[config.mk]
export PLATFORM = asap7
export DESIGN_NAME = fsm_state_monitor
export DESIGN_NICKNAME = d
export VERILOG_FILES = /design/src/rtl/fsm_state_monitor.sv
export SDC_FILE = /design/constraint.sdc
export NUM_CORES = 1
export LEC_CHECK = 0
export ABC_AREA = 1
export BUFFER_PORTS_ARGS = -buffer_cell BUFx4_ASAP7_75t_R
export CELL_PAD_IN_SITES_DETAIL_PLACEMENT = 0
export CELL_PAD_IN_SITES_GLOBAL_PLACEMENT = 1
export CORE_MARGIN = 0.75
export CORE_UTILIZATION = 25
export CORNER = WC
export DETAILED_ROUTE_END_ITERATION = 10
export GPL_ROUTABILITY_DRIVEN = 0
export PLACE_DENSITY = 0.53
export REMOVE_ABC_BUFFERS = 1
export SKIP_LAST_GASP = 1
export SYNTH_ARGS = -nofsm -noshare
export SYNTH_HDL_FRONTEND = slang
export SYNTH_SLANG_ARGS = --single-unit
[constraint.sdc]
# times in ps, capacitances in fF
create_clock -name clk -period 790 [get_ports clk]
set_input_delay 39.5 -clock clk [delete_from_list [all_inputs] [get_ports clk]]
set_output_delay 39.5 -clock clk [all_outputs]
set_load 10 [all_outputs]
[src/rtl/fsm_state_monitor.sv]
// fsm_state_monitor
// Passive checker that sits downstream of a small FSM and samples its state
// register on every qualified cycle. It flags illegal encodings, detects a
// state that dwells too long ("stuck"), counts transitions, and reports
// illegal/stuck events through a one-entry valid/ready report register.
//
// Optional feature: define FSM_MON_COVER_EN to build the per-state coverage
// registers (visited / all_visited). Without it both outputs are tied to 0.
//
// Ports
//   clk, rst_n     clock (rising edge) and asynchronous active-low reset
//   clr            synchronous clear of all state and flags (beats everything)
//   state_valid    qualifies state_in this cycle
//   state_in       monitored FSM state
//   illegal_state  one-cycle pulse: last valid sample was illegal
//   illegal_seen   sticky: any illegal sample since reset/clr
//   stuck          level: dwell count has reached STUCK_LIMIT
//   trans_cnt      saturating count of state changes
//   visited        bit i set once legal state i was sampled (coverage build)
//   all_visited    every legal state has been visited (coverage build)
//   rpt_valid/rpt_ready/rpt_code/rpt_state  report register handshake
//   rpt_ovf        sticky: an event was lost
module fsm_state_monitor #(
  parameter int STATE_W     = 2,
  parameter int NUM_STATES  = 3,
  parameter int STUCK_LIMIT = 8,
  parameter int CNT_W       = 8
) (
  input  logic                  clk,
  input  logic                  rst_n,
  input  logic                  clr,
  input  logic                  state_valid,
  input  logic [STATE_W-1:0]    state_in,
  output logic                  illegal_state,
  output logic                  illegal_seen,
  output logic                  stuck,
  output logic [CNT_W-1:0]      trans_cnt,
  output logic [2**STATE_W-1:0] visited,
  output logic                  all_visited,
  output logic                  rpt_valid,
  input  logic                  rpt_ready,
  output logic [1:0]            rpt_code,
  output logic [STATE_W-1:0]    rpt_state,
  output logic                  rpt_ovf
);

  localparam int DWELL_W = $clog2(STUCK_LIMIT + 1);
  localparam logic [DWELL_W-1:0] LIMIT = DWELL_W'(STUCK_LIMIT);
  // One extra bit so NUM_STATES == 2**STATE_W stays representable.
  localparam logic [STATE_W:0] NUM_ST = (STATE_W + 1)'(NUM_STATES);

  localparam logic [1:0] CODE_ILLEGAL = 2'b01;
  localparam logic [1:0] CODE_STUCK   = 2'b10;

  typedef enum logic {IDLE, TRACK} mon_state_e;

  mon_state_e          mon_state_q, mon_state_d;
  logic [STATE_W-1:0]  prev_q, prev_d;
  logic [DWELL_W-1:0]  dwell_q, dwell_d;
  logic [CNT_W-1:0]    trans_cnt_q, trans_cnt_d;
  logic                stuck_q, stuck_d;
  logic                illegal_q, illegal_d;
  logic                seen_q, seen_d;
  logic                rpt_valid_q, rpt_valid_d;
  logic [1:0]          rpt_code_q, rpt_code_d;
  logic [STATE_W-1:0]  rpt_state_q, rpt_state_d;
  logic                rpt_ovf_q, rpt_ovf_d;

  logic sample_illegal;
  logic ev_illegal;
  logic ev_stuck;

  assign sample_illegal = ({1'b0, state_in} >= NUM_ST);

  always_comb begin
    mon_state_d = mon_state_q;
    prev_d      = prev_q;
    dwell_d     = dwell_q;
    trans_cnt_d = trans_cnt_q;
    stuck_d     = stuck_q;
    illegal_d   = 1'b0;
    seen_d      = seen_q;
    rpt_valid_d = rpt_valid_q;
    rpt_code_d  = rpt_code_q;
    rpt_state_d = rpt_state_q;
    rpt_ovf_d   = rpt_ovf_q;
    ev_illegal  = 1'b0;
    ev_stuck    = 1'b0;

    if (state_valid) begin
      mon_state_d = TRACK;
      prev_d      = state_in;
      if (mon_state_q == IDLE) begin
        // First sample only establishes the reference state.
        dwell_d = DWELL_W'(1);
      end else if (state_in != prev_q) begin
        dwell_d = DWELL_W'(1);
        if (trans_cnt_q != '1) trans_cnt_d = trans_cnt_q + 1'b1;
      end else if (dwell_q != LIMIT) begin
        dwell_d = dwell_q + 1'b1;
      end
      stuck_d    = (dwell_d >= LIMIT);
      ev_stuck   = stuck_d && !stuck_q;
      ev_illegal = sample_illegal;
      illegal_d  = sample_illegal;
      if (sample_illegal) seen_d = 1'b1;
    end

    // Report register: a held report is only replaced when it is being
    // accepted in the same cycle; otherwise the new event is lost.
    if (ev_illegal && ev_stuck) rpt_ovf_d = 1'b1;
    if (ev_illegal || ev_stuck) begin
      if (!rpt_valid_q || rpt_ready) begin
        rpt_valid_d = 1'b1;
        rpt_code_d  = ev_illegal ? CODE_ILLEGAL : CODE_STUCK;
        rpt_state_d = state_in;
      end else begin
        rpt_ovf_d = 1'b1;
      end
    end else if (rpt_valid_q && rpt_ready) begin
      rpt_valid_d = 1'b0;
      rpt_code_d  = 2'b00;
      rpt_state_d = '0;
    end

    if (clr) begin
      mon_state_d = IDLE;
      prev_d      = '0;
      dwell_d     = '0;
      trans_cnt_d = '0;
      stuck_d     = 1'b0;
      illegal_d   = 1'b0;
      seen_d      = 1'b0;
      rpt_valid_d = 1'b0;
      rpt_code_d  = 2'b00;
      rpt_state_d = '0;
      rpt_ovf_d   = 1'b0;
    end
  end

  always_ff @(posedge clk or negedge rst_n) begin
    if (!rst_n) begin
      mon_state_q <= IDLE;
      prev_q      <= '0;
      dwell_q     <= '0;
      trans_cnt_q <= '0;
      stuck_q     <= 1'b0;
      illegal_q   <= 1'b0;
      seen_q      <= 1'b0;
      rpt_valid_q <= 1'b0;
      rpt_code_q  <= 2'b00;
      rpt_state_q <= '0;
      rpt_ovf_q   <= 1'b0;
    end else begin
      mon_state_q <= mon_state_d;
      prev_q      <= prev_d;
      dwell_q     <= dwell_d;
      trans_cnt_q <= trans_cnt_d;
      stuck_q     <= stuck_d;
      illegal_q   <= illegal_d;
      seen_q      <= seen_d;
      rpt_valid_q <= rpt_valid_d;
      rpt_code_q  <= rpt_code_d;
      rpt_state_q <= rpt_state_d;
      rpt_ovf_q   <= rpt_ovf_d;
    end
  end

  assign illegal_state = illegal_q;
  assign illegal_seen  = seen_q;
  assign stuck         = stuck_q;
  assign trans_cnt     = trans_cnt_q;
  assign rpt_valid     = rpt_valid_q;
  assign rpt_code      = rpt_code_q;
  assign rpt_state     = rpt_state_q;
  assign rpt_ovf       = rpt_ovf_q;

`ifdef FSM_MON_COVER_EN
  logic [2**STATE_W-1:0] visited_q, visited_d;

  always_comb begin
    visited_d = visited_q;
    if (state_valid && !sample_illegal) visited_d[state_in] = 1'b1;
    if (clr) visited_d = '0;
  end

  always_ff @(posedge clk or negedge rst_n) begin
    if (!rst_n) visited_q <= '0;
    else        visited_q <= visited_d;
  end

  assign visited     = visited_q;
  assign all_visited = &visited_q[NUM_STATES-1:0];
`else
  assign visited     = '0;
  assign all_visited = 1'b0;
`endif

endmodule

==> results of run 1 <==
worst max-delay path: cells and delay by family, from the launching register on:
family,cells,cell delay [ps]
simple gates,4,123
flops,1,124
buf+inv,1,22
compound gates,2,131
state kept, by name, summed over array words and instances (netlist names):
name,count
dwell_q,4
rpt_ovf,1
illegal_state,1
illegal_seen,1
mon_state_q,1
rpt_code,2
prev_q,2
rpt_state,2
rpt_valid,1
trans_cnt,8
metal layers:
metal	track usage [%]	wire, um
M2	10.67	170
M3	8.661	185
M4	1.118	28
M5	1.878	15
M6	0	0
M7	0	0
worst max path at each step:
stage / from / to
2_1_floorplan: trans_cnt[2] / trans_cnt[3]
3_5_place_dp: trans_cnt[1] / trans_cnt[4]
3_3_place_gp: trans_cnt[1] / trans_cnt[3]
6_report: trans_cnt[1] / trans_cnt[4]
5_1_grt: trans_cnt[1] / trans_cnt[4]
4_1_cts: trans_cnt[1] / trans_cnt[4]
cells by family (layout without fill, tap and decap cells):
family	Yosys count	after routing	synth area share [%]
AOI/OAI and AO/OA	39	39	20.59
xor gates and xnor gates	5	5	3.912
buffers and inverters	44	63	11.32
DFF	23	23	41.04
other	2	28	0.4118
and+or+nand+nor	44	44	22.72
layout make-up:
cell class	count	area (um2)	share of cell area, %
clock buffers	4	0.4228	1.601
inverters	33	1.516	5.743
tie cells	28	1.225	4.638
well taps	66	1.925	7.289
flip-flops and latches	23	8.719	33.02
repair buffers	26	2.566	9.718
multi-input cells	88	10.03	37.99
cells in the final DEF (no fill, tap or decap), types with 6 or more instances in the layout:
| cell | n |
|---|---|
| BUFx2_ASAP7_75t_R | 6 |
| AOI21x1_ASAP7_75t_R | 12 |
| BUFx4_ASAP7_75t_R | 23 |
| AO21x1_ASAP7_75t_R | 9 |
| AND3x1_ASAP7_75t_R | 7 |
| OAI21x1_ASAP7_75t_R | 7 |
| DFFASRHQNx1_ASAP7_75t_R | 23 |
| NOR2x1_ASAP7_75t_R | 12 |
| INVx1_ASAP7_75t_R | 29 |
| TIEHIx1_ASAP7_75t_R | 23 |
| NAND2x1_ASAP7_75t_R | 8 |
repair_timing:
action                                 4_1_cts  5_1_grt
hold buffers                                 3        0
setup endpoints to repair                    0        0
endpoints found under the hold margin       25        0
power breakdown:
| part | leakage (uW) | internal (uW) | switching (uW) |
|---|---|---|---|
| clock | 0.00707 | 7.26 | 8.83 |
| combinational | 0.223 | 3.75 | 8.71 |
| sequential | 0.0436 | 16.8 | 0.808 |
per-stage QoR:
stage               hold slack (ps)  cell area, um2  power, uW  setup slack, ps  util [%]
global route                  1.130           26.40      48.47            351.4     32.28
detailed placement            64.15           25.76      30.78            373.4     31.50
floorplan                     11.25           21.49      27.55            388.9         -
global placement              64.82           25.76      30.84            375.9     31.50
CTS                           3.134           26.40      47.12            367.7     32.28
finish                        7.159           26.40      46.44            367.9     32.28
==> flow_summary.rst, run 1 <==
.. list-table::
   :header-rows: 1

   * - Metric
     - Value
   * - Reg-to-reg critical path startpoint
     - trans_cnt[1]
   * - Max-Cap Viols
     - 0
   * - Layout net count
     - 210
   * - Inst Count DP
     - approximately 260
   * - Global-route congestion overflow total
     - 0
   * - Most frequent cell after synthesis
     - INVx1_ASAP7_75t_R
   * - FF-to-FF End
     - trans_cnt[4]
   * - Fin crit share
     - 53.42%
   * - Number of inserted filler cells in the final layout
     - about 440
   * - Crit path DAT
     - 478 ps
   * - RSZ-0062 raised after global routing
     - false
   * - Post-DR wirelength/cell
     - 1.493 um
   * - Flip-flop and latch count after synthesis
     - 23
   * - Sinks on the clock net
     - 23
   * - Hold Path Depth
     - 2
   * - Worst-case clock buffer depth
     - 2
   * - Layout cell share with drive strength beyond 1
     - 25.74%
   * - Worst slew pin tran
     - 183.0 ps
   * - Vias per cell
     - 5.168
   * - CTS Root Cell
     - BUFx2_ASAP7_75t_R
   * - Post-synth design cell area
     - 21.24 um2
   * - Cts bufs inserted
     - 3
   * - Number of failing setup endpoints in the final timing report
     - 0
   * - Die span in x
     - between 10 and 15 um
   * - Clock latency at the later pin of the worst-skew pair
     - 74 ps
   * - Static leakage
     - 0.2739 uW
   * - Largest area contributor in the netlist
     - DFFASRHQNx1_ASAP7_75t_R
   * - Outcome
     - complete, no violations
   * - Syn avg cell area
     - 0.1353 um2
   * - Most used DFF post-synth
     - DFFASRHQNx1_ASAP7_75t_R
   * - DRC violations left
     - 0
   * - Area share of the largest cell type after synthesis
     - between 40% and 50%
   * - Starting density of the core
     - 25.97%
   * - CP dominant cell by count
     - NOR2x2_ASAP7_75t_R
   * - Cell area power density
     - 1759 nW/um2
   * - First DRT Iteration DRCs
     - 21
   * - Global-route wire length before repair
     - 636 um
   * - Type of the tightest min-delay check
     - primary input to register
   * - Largest cells by area after synthesis
     - DFFASRHQNx1_ASAP7_75t_R 41%, AOI21x1_ASAP7_75t_R 6.6%, INVx1_ASAP7_75t_R 6.0%
   * - Register-to-Register Setup Slack
     - 368 ps
   * - Top Ports
     - 29
   * - Crit-path slowest cell
     - DFFASRHQNx1_ASAP7_75t_R
   * - Clock-pin slew of the registers on the worst-case setup and hold paths
     - 66 ps
   * - Clock H-tree levels
     - 1
   * - Req. time, crit path
     - 846 ps
   * - Post-synth top cells
     - 29 x INVx1_ASAP7_75t_R, 23 x DFFASRHQNx1_ASAP7_75t_R, 12 x AOI21x1_ASAP7_75t_R, 12 x NOR2x1_ASAP7_75t_R
   * - Yosys warning count
     - 1
   * - Worst Clk Skew
     - 6.645 ps
   * - Final antenna-violating net count
     - 0
   * - Vias
     - 1385
   * - CP startpoint kind
     - register
   * - PostCTS Resize Cnt
     - 0
   * - Total global-route track usage
     - 4.564%
   * - Synthesis-to-finish area growth
     - 24.30%
   * - Register area share after synthesis
     - 41.04%
   * - Hold Startpoint
     - state_in[1]
   * - Hold Path End
     - prev_q[1]
   * - Routed Wire Length
     - 400 um
   * - Synth unique cells
     - 32
   * - Register-to-Register Path Depth
     - 7
   * - Stage delay of the slowest cell on the critical path
     - 124 ps
   * - Critical path class
     - register to register
   * - # rows
     - 33
   * - Crit path time final
     - 422.1 ps
   * - Die height
     - 10.72 um
   * - Diodes inserted
     - 0
   * - Max Transition Viols Final
     - 0
   * - DRT Pass-1 Iters
     - 2
   * - CTS tree
     - done
   * - Placed wire-length estimate after detailed placement
     - 301.5 um
   * - Total die area
     - between 100 and 150 um2
   * - Capturing element type of the critical path
     - register
   * - Total setup buffers inserted after CTS
     - 0
   * - Cell count after synthesis
     - 157
   * - Largest net degree at the start of global routing
     - 24
   * - Final Hold Fails
     - 0
   * - Via count of the first global-routing pass
     - roughly 1.3k
   * - Series of cell instances along the critical path
     - NOR2x2 -> NAND2x2 -> INVx2 -> AND3x1 -> AOI21x1 -> AO21x2 -> NOR2x2
   * - Total negative slack
     - 0 ps
   * - Headroom to the max-slew limit
     - 42.81%
   * - Core Footprint
     - 81.79 um2
   * - Maximum resistive drop on vdd
     - 0.5480 mV
   * - Port Buffer Count
     - 23
   * - Largest fanout on the critical path
     - 13
   * - Final instance count without filler cells
     - approximately 270
   * - Achievable frequency
     - 2369 MHz
   * - Async set or reset register ratio after synthesis
     - between 90% and 100%
No activity file was read; power rests on OpenSTA's default activity.
==> inputs of run 2 (changes only) <==
--- a/config.mk
+++ b/config.mk
@@ -14,7 +14,7 @@
 export CORNER = WC
 export DETAILED_ROUTE_END_ITERATION = 10
 export GPL_ROUTABILITY_DRIVEN = 0
-export PLACE_DENSITY = 0.53
+export PLACE_DENSITY = 0.54
 export REMOVE_ABC_BUFFERS = 1
 export SKIP_LAST_GASP = 1
 export SYNTH_ARGS = -nofsm -noshare
==> constraint.sdc (replaced) <==
# times in ps, capacitances in fF
create_clock -name clk -period 340 [get_ports clk]
set_input_delay 17 -clock clk [delete_from_list [all_inputs] [get_ports clk]]
set_output_delay 17 -clock clk [all_outputs]
set_load 10 [all_outputs]
==> run 2 against run 1 <==
The flow now finishes with violations (hold timing, setup timing). Clock power is 130% higher. Via count is 7.9% higher. Sequential share of layout area is 3.0 points lower. Flip-flop and latch count stayed put. Critical path depth stayed put. Register-to-register slack worse by 390 ps. Critical endpoint is now trans_cnt[3].
==> flow_summary.rst, run 2 (same netlist as run 1, synthesis figures left out) <==
.. list-table::
   :header-rows: 1

   * - Metric
     - Value
   * - Outcome
     - finished with violations
   * - Violations in the final reports
     - hold timing, setup timing
   * - Share of power burned in the clock network
     - 32.9%
   * - Portion of total power attributed to sequential cells
     - 36.3%
   * - Post-layout utilization of the core
     - between 30% and 40%
   * - Design internal power
     - 68.09 uW
   * - Layout cell share with drive strength beyond 1
     - 36.32%
   * - Hold Path Depth
     - 2
   * - Clock latency at the later pin of the worst-skew pair
     - 73 ps
   * - Worst setup slack after layout
     - -22.40 ps
   * - Number of failing setup endpoints in the final timing report
     - 11
   * - Largest net degree at the start of global routing
     - 24
   * - Critical path class
     - register to register
   * - CTS tree
     - done
   * - Die span in x
     - 10.72 um
   * - DRT Pass-1 Iters
     - 3
   * - Layout net count
     - 242
   * - Stage delay of the slowest cell on the critical path
     - 108 ps
   * - Final instance count without filler cells
     - 300
   * - Die height
     - 10.72 um
   * - Clock-pin slew of the registers on the worst-case setup and hold paths
     - between 60 and 70 ps
   * - Commonest non-fill, non-tap cells in the layout
     - 33 x BUFx2_ASAP7_75t_R, 29 x INVx1_ASAP7_75t_R, 23 x DFFASRHQNx1_ASAP7_75t_R, 23 x TIEHIx1_ASAP7_75t_R, 21 x BUFx4_ASAP7_75t_R
   * - Inst Count DP
     - 284
   * - Fin crit share
     - 106.6%
   * - Starting density of the core
     - 25.97%
   * - Most common cell after layout, fill and taps aside
     - BUFx2_ASAP7_75t_R
   * - Synthesis-to-finish area growth
     - 36.86%
   * - Clock H-tree levels
     - 1
   * - Total global-route track usage
     - 4.609%
   * - Global-route wire length before repair
     - 661 um
   * - Vias
     - 1495
   * - Register area
     - 8.719 um2
   * - Series of cell instances along the critical path
     - XOR2x1 -> NAND2x2 -> NAND3x2 -> AOI21x1 -> BUFx6f -> AO21x2 -> NOR2x2
   * - Via count of the first global-routing pass
     - 1397
   * - Crit path time final
     - 362.4 ps
   * - Max-Cap Viols
     - 0
   * - Worst Clk Skew
     - 6.770 ps
   * - Number of flip-flops under the largest register name
     - 8
   * - Multi-input gate area
     - between 10 and 15 um2
   * - Routed Wire Length
     - approximately 410 um
   * - Crit path DAT
     - just over 400 ps
   * - Global-route congestion overflow total
     - 0
   * - DRC violations left
     - 0
   * - Number of inserted filler cells in the final layout
     - 435
   * - Max Transition Viols Final
     - 0
   * - Net Sw Frac
     - 38.64%
   * - Sinks on the clock net
     - 23
   * - RSZ-0062 raised after global routing
     - true
   * - Register-to-Register Path Depth
     - 7
   * - Top Ports
     - 29
   * - Worst hold margin
     - -31.99 ps
   * - CP startpoint kind
     - register
   * - # rows
     - 33
   * - Req. time, crit path
     - just under 400 ps
   * - Worst slew pin tran
     - approximately 160 ps
   * - Vias per cell
     - 4.983
   * - Static leakage
     - 0.3345 uW
   * - Headroom to the max-slew limit
     - 50.79%
   * - Hold buffer count at cts
     - 4
   * - Core Footprint
     - 81.79 um2
   * - Diodes inserted
     - 0
   * - Net switching power
     - 43.08 uW
   * - Post-DR wirelength/cell
     - ~1.4 um
   * - Final antenna-violating net count
     - 0
   * - Part of the total power dissipated in combinational logic
     - 30.8%
   * - Maximum resistive drop on vdd
     - 1.051 mV
   * - Post-Place Worst Slack
     - -19.80 ps
   * - Type of the tightest min-delay check
     - primary input to register
   * - Crit-path slowest cell
     - DFFASRHQNx1_ASAP7_75t_R
   * - Largest fanout on the critical path
     - 7
   * - Capturing element type of the critical path
     - register
   * - Total die area
     - 114.9 um2
   * - Achievable frequency
     - around 2800 MHz
   * - First DRT Iteration DRCs
     - 10
   * - Port Buffer Count
     - 23
   * - Final Hold Fails
     - 7
   * - CTS Root Cell
     - BUFx2_ASAP7_75t_R
   * - Cell area power density
     - 3835 nW/um2
   * - Worst-case clock buffer depth
     - 2
   * - Placed wire-length estimate after detailed placement
     - ~320 um
   * - Cts bufs inserted
     - 3
==> run 2: changes by cell type in the layout (fill, tap and decap cells not counted) <==
cell                previous run  this run
AND3x4_ASAP7_75t_R             0         1
BUFx3_ASAP7_75t_R              0         3
BUFx2_ASAP7_75t_R              6        33
BUFx4_ASAP7_75t_R             23        21
AND3x1_ASAP7_75t_R             7         6
BUFx6f_ASAP7_75t_R             0         2
BUFx4f_ASAP7_75t_R             0         2
==> run 2: worst paths after layout <==
kind | slack (ps) | from | to
worst max-delay path | -22 | prev_q[1] | trans_cnt[3]
worst min-delay path | -32 | clr | rpt_state[0]
max in group asynchronous | 287 | rst_n | trans_cnt[6]
min in group asynchronous | 9 | rst_n | trans_cnt[3]
worst min register to register | 80 | rpt_code[1] | rpt_code[1]
worst max register to register | -22 | prev_q[1] | trans_cnt[3]
==> run 2: critical path, delay by kind of cell (launching register included) <==
kind | cells | cell delay [ps]
AO/OA/AOI/OAI | 2 | 70
XOR/XNOR | 1 | 55
buffers and inverters | 1 | 37
flip-flops | 1 | 108
AND/OR/NAND/NOR | 3 | 65
==> run 2: metrics by stage <==
step	setup TNS, ps	hold WS, ps	cell area, um2	total power (uW)
after floorplan	-429.4	-11.25	21.49	63.75
after global placement	-92.02	41.49	27.51	73.93
after detailed placement	-101.8	41.67	27.51	73.78
after CTS	-169.0	-36.35	28.33	112.2
after global routing	-325.1	-37.49	29.07	116.7
final	-160.8	-31.99	29.07	111.5
==> run 2: timing repair <==
item / in CTS / in global routing
endpoints found under the setup margin: 12 / 19
setup buffers: 1 / 6
cloned: 0 / 1
hold endpoints to repair: 33 / 7
resized for setup: 2 / 6
pin swaps: 3 / 8
==> run 2: routing by layer <==
metal / track usage [%] / routed length (um) / vias up
M6: 0 / 0 / 0
M3: 8.993 / 195 / 56
M4: 0.9019 / 25 / 18
M1: - / - / 608
M7: 0 / 0 / -
M5: 1.766 / 15 / 0
M2: 10.81 / 176 / 813
==> run 2: cell type report <==
class | instances | area share (%)
timing repair buffer | 58 | 17.60
inverter | 33 | 5.216
multi-input combinational | 88 | 34.90
sequential | 23 | 29.99
tap | 66 | 6.620
clock buffer | 4 | 1.454
tie | 28 | 4.213
==> run 2: power groups by stage <==
stage	Sequential [uW]	Clock (uW)	Combinational (uW)
2_1_floorplan	42.1	0	21.7
3_3_place_gp	41.8	0	32.1
3_5_place_dp	41.8	0	32.0
4_1_cts	40.6	38.6	33.0
5_1_grt	40.6	40.0	36.1
6_report	40.5	36.7	34.3
==> inputs of run 3 (changes only) <==
--- a/config.mk
+++ b/config.mk
@@ -14,8 +14,10 @@
 export CORNER = WC
 export DETAILED_ROUTE_END_ITERATION = 10
 export GPL_ROUTABILITY_DRIVEN = 0
-export PLACE_DENSITY = 0.54
+export HOLD_SLACK_MARGIN = 3.0
+export PLACE_DENSITY = 0.53
 export REMOVE_ABC_BUFFERS = 1
+export SETUP_SLACK_MARGIN = 40.0
 export SKIP_LAST_GASP = 1
 export SYNTH_ARGS = -nofsm -noshare
 export SYNTH_HDL_FRONTEND = slang
==> constraint.sdc (replaced) <==
# times in ps, capacitances in fF
create_clock -name clk -period 348 [get_ports clk]
set_input_delay 17.4 -clock clk [delete_from_list [all_inputs] [get_ports clk]]
set_output_delay 17.4 -clock clk [all_outputs]
set_load 10 [all_outputs]
==> run 3 against run 2 <==
The flow still finishes with violations (hold timing, setup timing). Sequential share of layout area fell by 0.43 points. Setup slack improved by 4.7 ps. First-iteration DRC count rose by 30%. Critical path depth stayed put. Via count increased by 1.5%. Non-clock buffer count unchanged. Flip-flop and latch count stayed put. Total power decreased by 6.8%. Register-to-register slack improved by 5 ps. Clock power down 20%. Critical endpoint is now trans_cnt[4].
==> flow_summary.rst, run 3 (same netlist as run 1, synthesis figures left out) <==
.. list-table::
   :header-rows: 1

   * - Metric
     - Value
   * - Outcome
     - finished with violations
   * - Violations in the final reports
     - hold timing, setup timing
   * - Hold buffer count at cts
     - 4
   * - Register-to-Register Path Depth
     - 7
   * - Global-route wire length before repair
     - 696 um
   * - Die span in x
     - 10.72 um
   * - Via count of the first global-routing pass
     - 1489
   * - Starting density of the core
     - 25.97%
   * - Worst Clk Skew
     - 9.483 ps
   * - Headroom to the max-slew limit
     - 49.76%
   * - RSZ-0062 raised after global routing
     - true
   * - Clock latency at the later pin of the worst-skew pair
     - 75 ps
   * - Synthesis-to-finish area growth
     - 38.85%
   * - Port Buffer Count
     - 23
   * - Achievable frequency
     - 2735 MHz
   * - Capturing element type of the critical path
     - register
   * - Timing startpoint of the critical path
     - prev_q[1]
   * - Net Sw Frac
     - 41.57%
   * - Hold Path Depth
     - 2
   * - Area after DPL
     - 27.61 um2
   * - Commonest non-fill, non-tap cells in the layout
     - 27 x BUFx2_ASAP7_75t_R, 23 x INVx1_ASAP7_75t_R, 23 x DFFASRHQNx1_ASAP7_75t_R, 23 x TIEHIx1_ASAP7_75t_R, 16 x BUFx4_ASAP7_75t_R
   * - Req. time, crit path
     - 397 ps
   * - Most common cell after layout, fill and taps aside
     - BUFx2_ASAP7_75t_R
   * - Number of inserted filler cells in the final layout
     - 421
   * - Global-route congestion overflow total
     - 0
   * - Worst-case clock buffer depth
     - 2
   * - CP startpoint kind
     - register
   * - Total negative slack
     - -88.33 ps
   * - Routing usage on M4
     - less than 1%
   * - DRC violations left
     - 0
   * - Vias per cell
     - 5.060
   * - Total global-route track usage
     - 4.876%
   * - DRT Pass-1 Iters
     - 4
   * - Crit path time final
     - 365.7 ps
   * - Max-Cap Viols
     - 0
   * - Worst setup slack after layout
     - -17.66 ps
   * - Core Footprint
     - a little over 80 um2
   * - Sinks on the clock net
     - 23
   * - Number of flip-flops under the largest register name
     - 8
   * - Clock-pin slew of the registers on the worst-case setup and hold paths
     - 69 ps
   * - # rows
     - 33
   * - Post-DR wirelength/cell
     - 1.407 um
   * - Diodes inserted
     - 0
   * - Cts bufs inserted
     - 3
   * - Hold Startpoint
     - clr
   * - Number of failing setup endpoints in the final timing report
     - 6
   * - Crit path DAT
     - 414 ps
   * - Post-layout instance area
     - 29.50 um2
   * - Layout net count
     - 242
   * - Max Transition Viols Final
     - 0
   * - Worst slew pin tran
     - ~160 ps
   * - Part of the total power dissipated in combinational logic
     - 33.9%
   * - Clock H-tree levels
     - 1
   * - Share of power burned in the clock network
     - 28.1%
   * - Layer with the highest usage
     - M2
   * - Type of the tightest min-delay check
     - primary input to register
   * - Largest net degree at the start of global routing
     - 24
   * - Net switching power
     - around 43 uW
   * - Final antenna-violating net count
     - 0
   * - Placed wire-length estimate after detailed placement
     - 327.9 um
   * - Portion of total power attributed to sequential cells
     - between 30% and 40%
   * - CTS tree
     - done
   * - Layout cell share with drive strength beyond 1
     - between 30% and 40%
   * - Vias
     - 1518
   * - Inst Count DP
     - around 280
   * - Reg-to-reg critical path startpoint
     - prev_q[1]
   * - Final Hold Fails
     - 7
   * - Maximum resistive drop on vdd
     - approximately 1.1 mV
   * - Fin crit share
     - 105.1%
   * - Worst hold margin
     - -30.17 ps
   * - Total die area
     - between 100 and 150 um2
   * - Top Ports
     - 29
   * - Static leakage
     - 0.3606 uW
   * - First DRT Iteration DRCs
     - 13
   * - M2 Resource Use GR
     - around 11%
   * - Cell area power density
     - 3523 nW/um2
   * - Design internal power
     - approximately 60 uW
   * - CTS Root Cell
     - BUFx2_ASAP7_75t_R
   * - Die height
     - 10.72 um
   * - Post-Place Worst Slack
     - -9.161 ps
   * - Final instance count without filler cells
     - 300
   * - Critical path class
     - register to register
   * - Routed Wire Length
     - 422 um
   * - M3 demand-to-capacity share in global routing
     - roughly a tenth
   * - Largest fanout on the critical path
     - 10
## run 3: cell count changes in the layout (fill, tap and decap cells not counted), moves of 2 or more
cell	before	now
INVx2_ASAP7_75t_R	3	5
BUFx6f_ASAP7_75t_R	2	6
INVx1_ASAP7_75t_R	29	23
BUFx4_ASAP7_75t_R	21	16
BUFx2_ASAP7_75t_R	33	27
BUFx3_ASAP7_75t_R	3	10
INVx3_ASAP7_75t_R	1	4
## run 3: area by class of cell
| cell class | count | area [um2] | area share (%) |
|---|---|---|---|
| multi-input cells | 88 | 10.10 | 34.26 |
| flip-flops and latches | 23 | 8.719 | 29.56 |
| repair buffers | 58 | 5.555 | 18.83 |
| well taps | 66 | 1.925 | 6.525 |
| inverters | 33 | 1.677 | 5.685 |
| tie cells | 28 | 1.225 | 4.152 |
| clock buffers | 4 | 0.2916 | 0.9886 |
## run 3: layer usage
metal	part of all wire, %	wire [um]
M2	42	179
M7	0	0
M3	48	203
M4	5.5	23
M5	3.6	15
M6	0	0
## run 3: final timing paths
kind | end | slack (ps)
setup / recovery | trans_cnt[4] | -18
min in group asynchronous | dwell_q[2] | 8
hold reg to reg | rpt_code[1] | 80
setup reg to reg | trans_cnt[4] | -18
max in group asynchronous | rpt_state[0] | 293
hold / removal | rpt_state[0] | -30
## run 3: timing repair
action | 4_1_cts | 5_1_grt
endpoints found under the hold margin | 34 | 7
cloned | 0 | 0
endpoints found under the setup margin | 22 | 24
pin swaps | 4 | 3
setup buffers | 4 | 4
gates resized for setup | 24 | 9
## run 3: power by group through the flow
stage	Clock [uW]	Sequential [uW]	Combinational [uW]
floorplan	0	41.1	21.2
global placement	0	40.8	31.9
detailed placement	0	40.9	31.9
CTS	29.8	39.6	34.7
global route	31.4	39.7	37.0
finish	29.2	39.5	35.2
## run 3: per-stage QoR
stage	util (%)	hold WS [ps]	power (uW)
2_1_floorplan	-	-10.85	62.29
3_3_place_gp	33.76	41.37	72.76
3_5_place_dp	33.76	41.87	72.74
4_1_cts	35.49	-33.95	104.0
5_1_grt	36.06	-35.13	108.2
6_report	36.06	-30.17	103.9
## run 3: critical path, cell delays in order (launching register included)
cell and delay [ps]:
DFFASRHQNx1_ASAP7_75t_R 109, XOR2x1_ASAP7_75t_R 56, NAND2x2_ASAP7_75t_R 28, NAND3x2_ASAP7_75t_R 25
AOI21x1_ASAP7_75t_R 24, BUFx6f_ASAP7_75t_R 38, AO21x2_ASAP7_75t_R 44, NOR2x2_ASAP7_75t_R 14
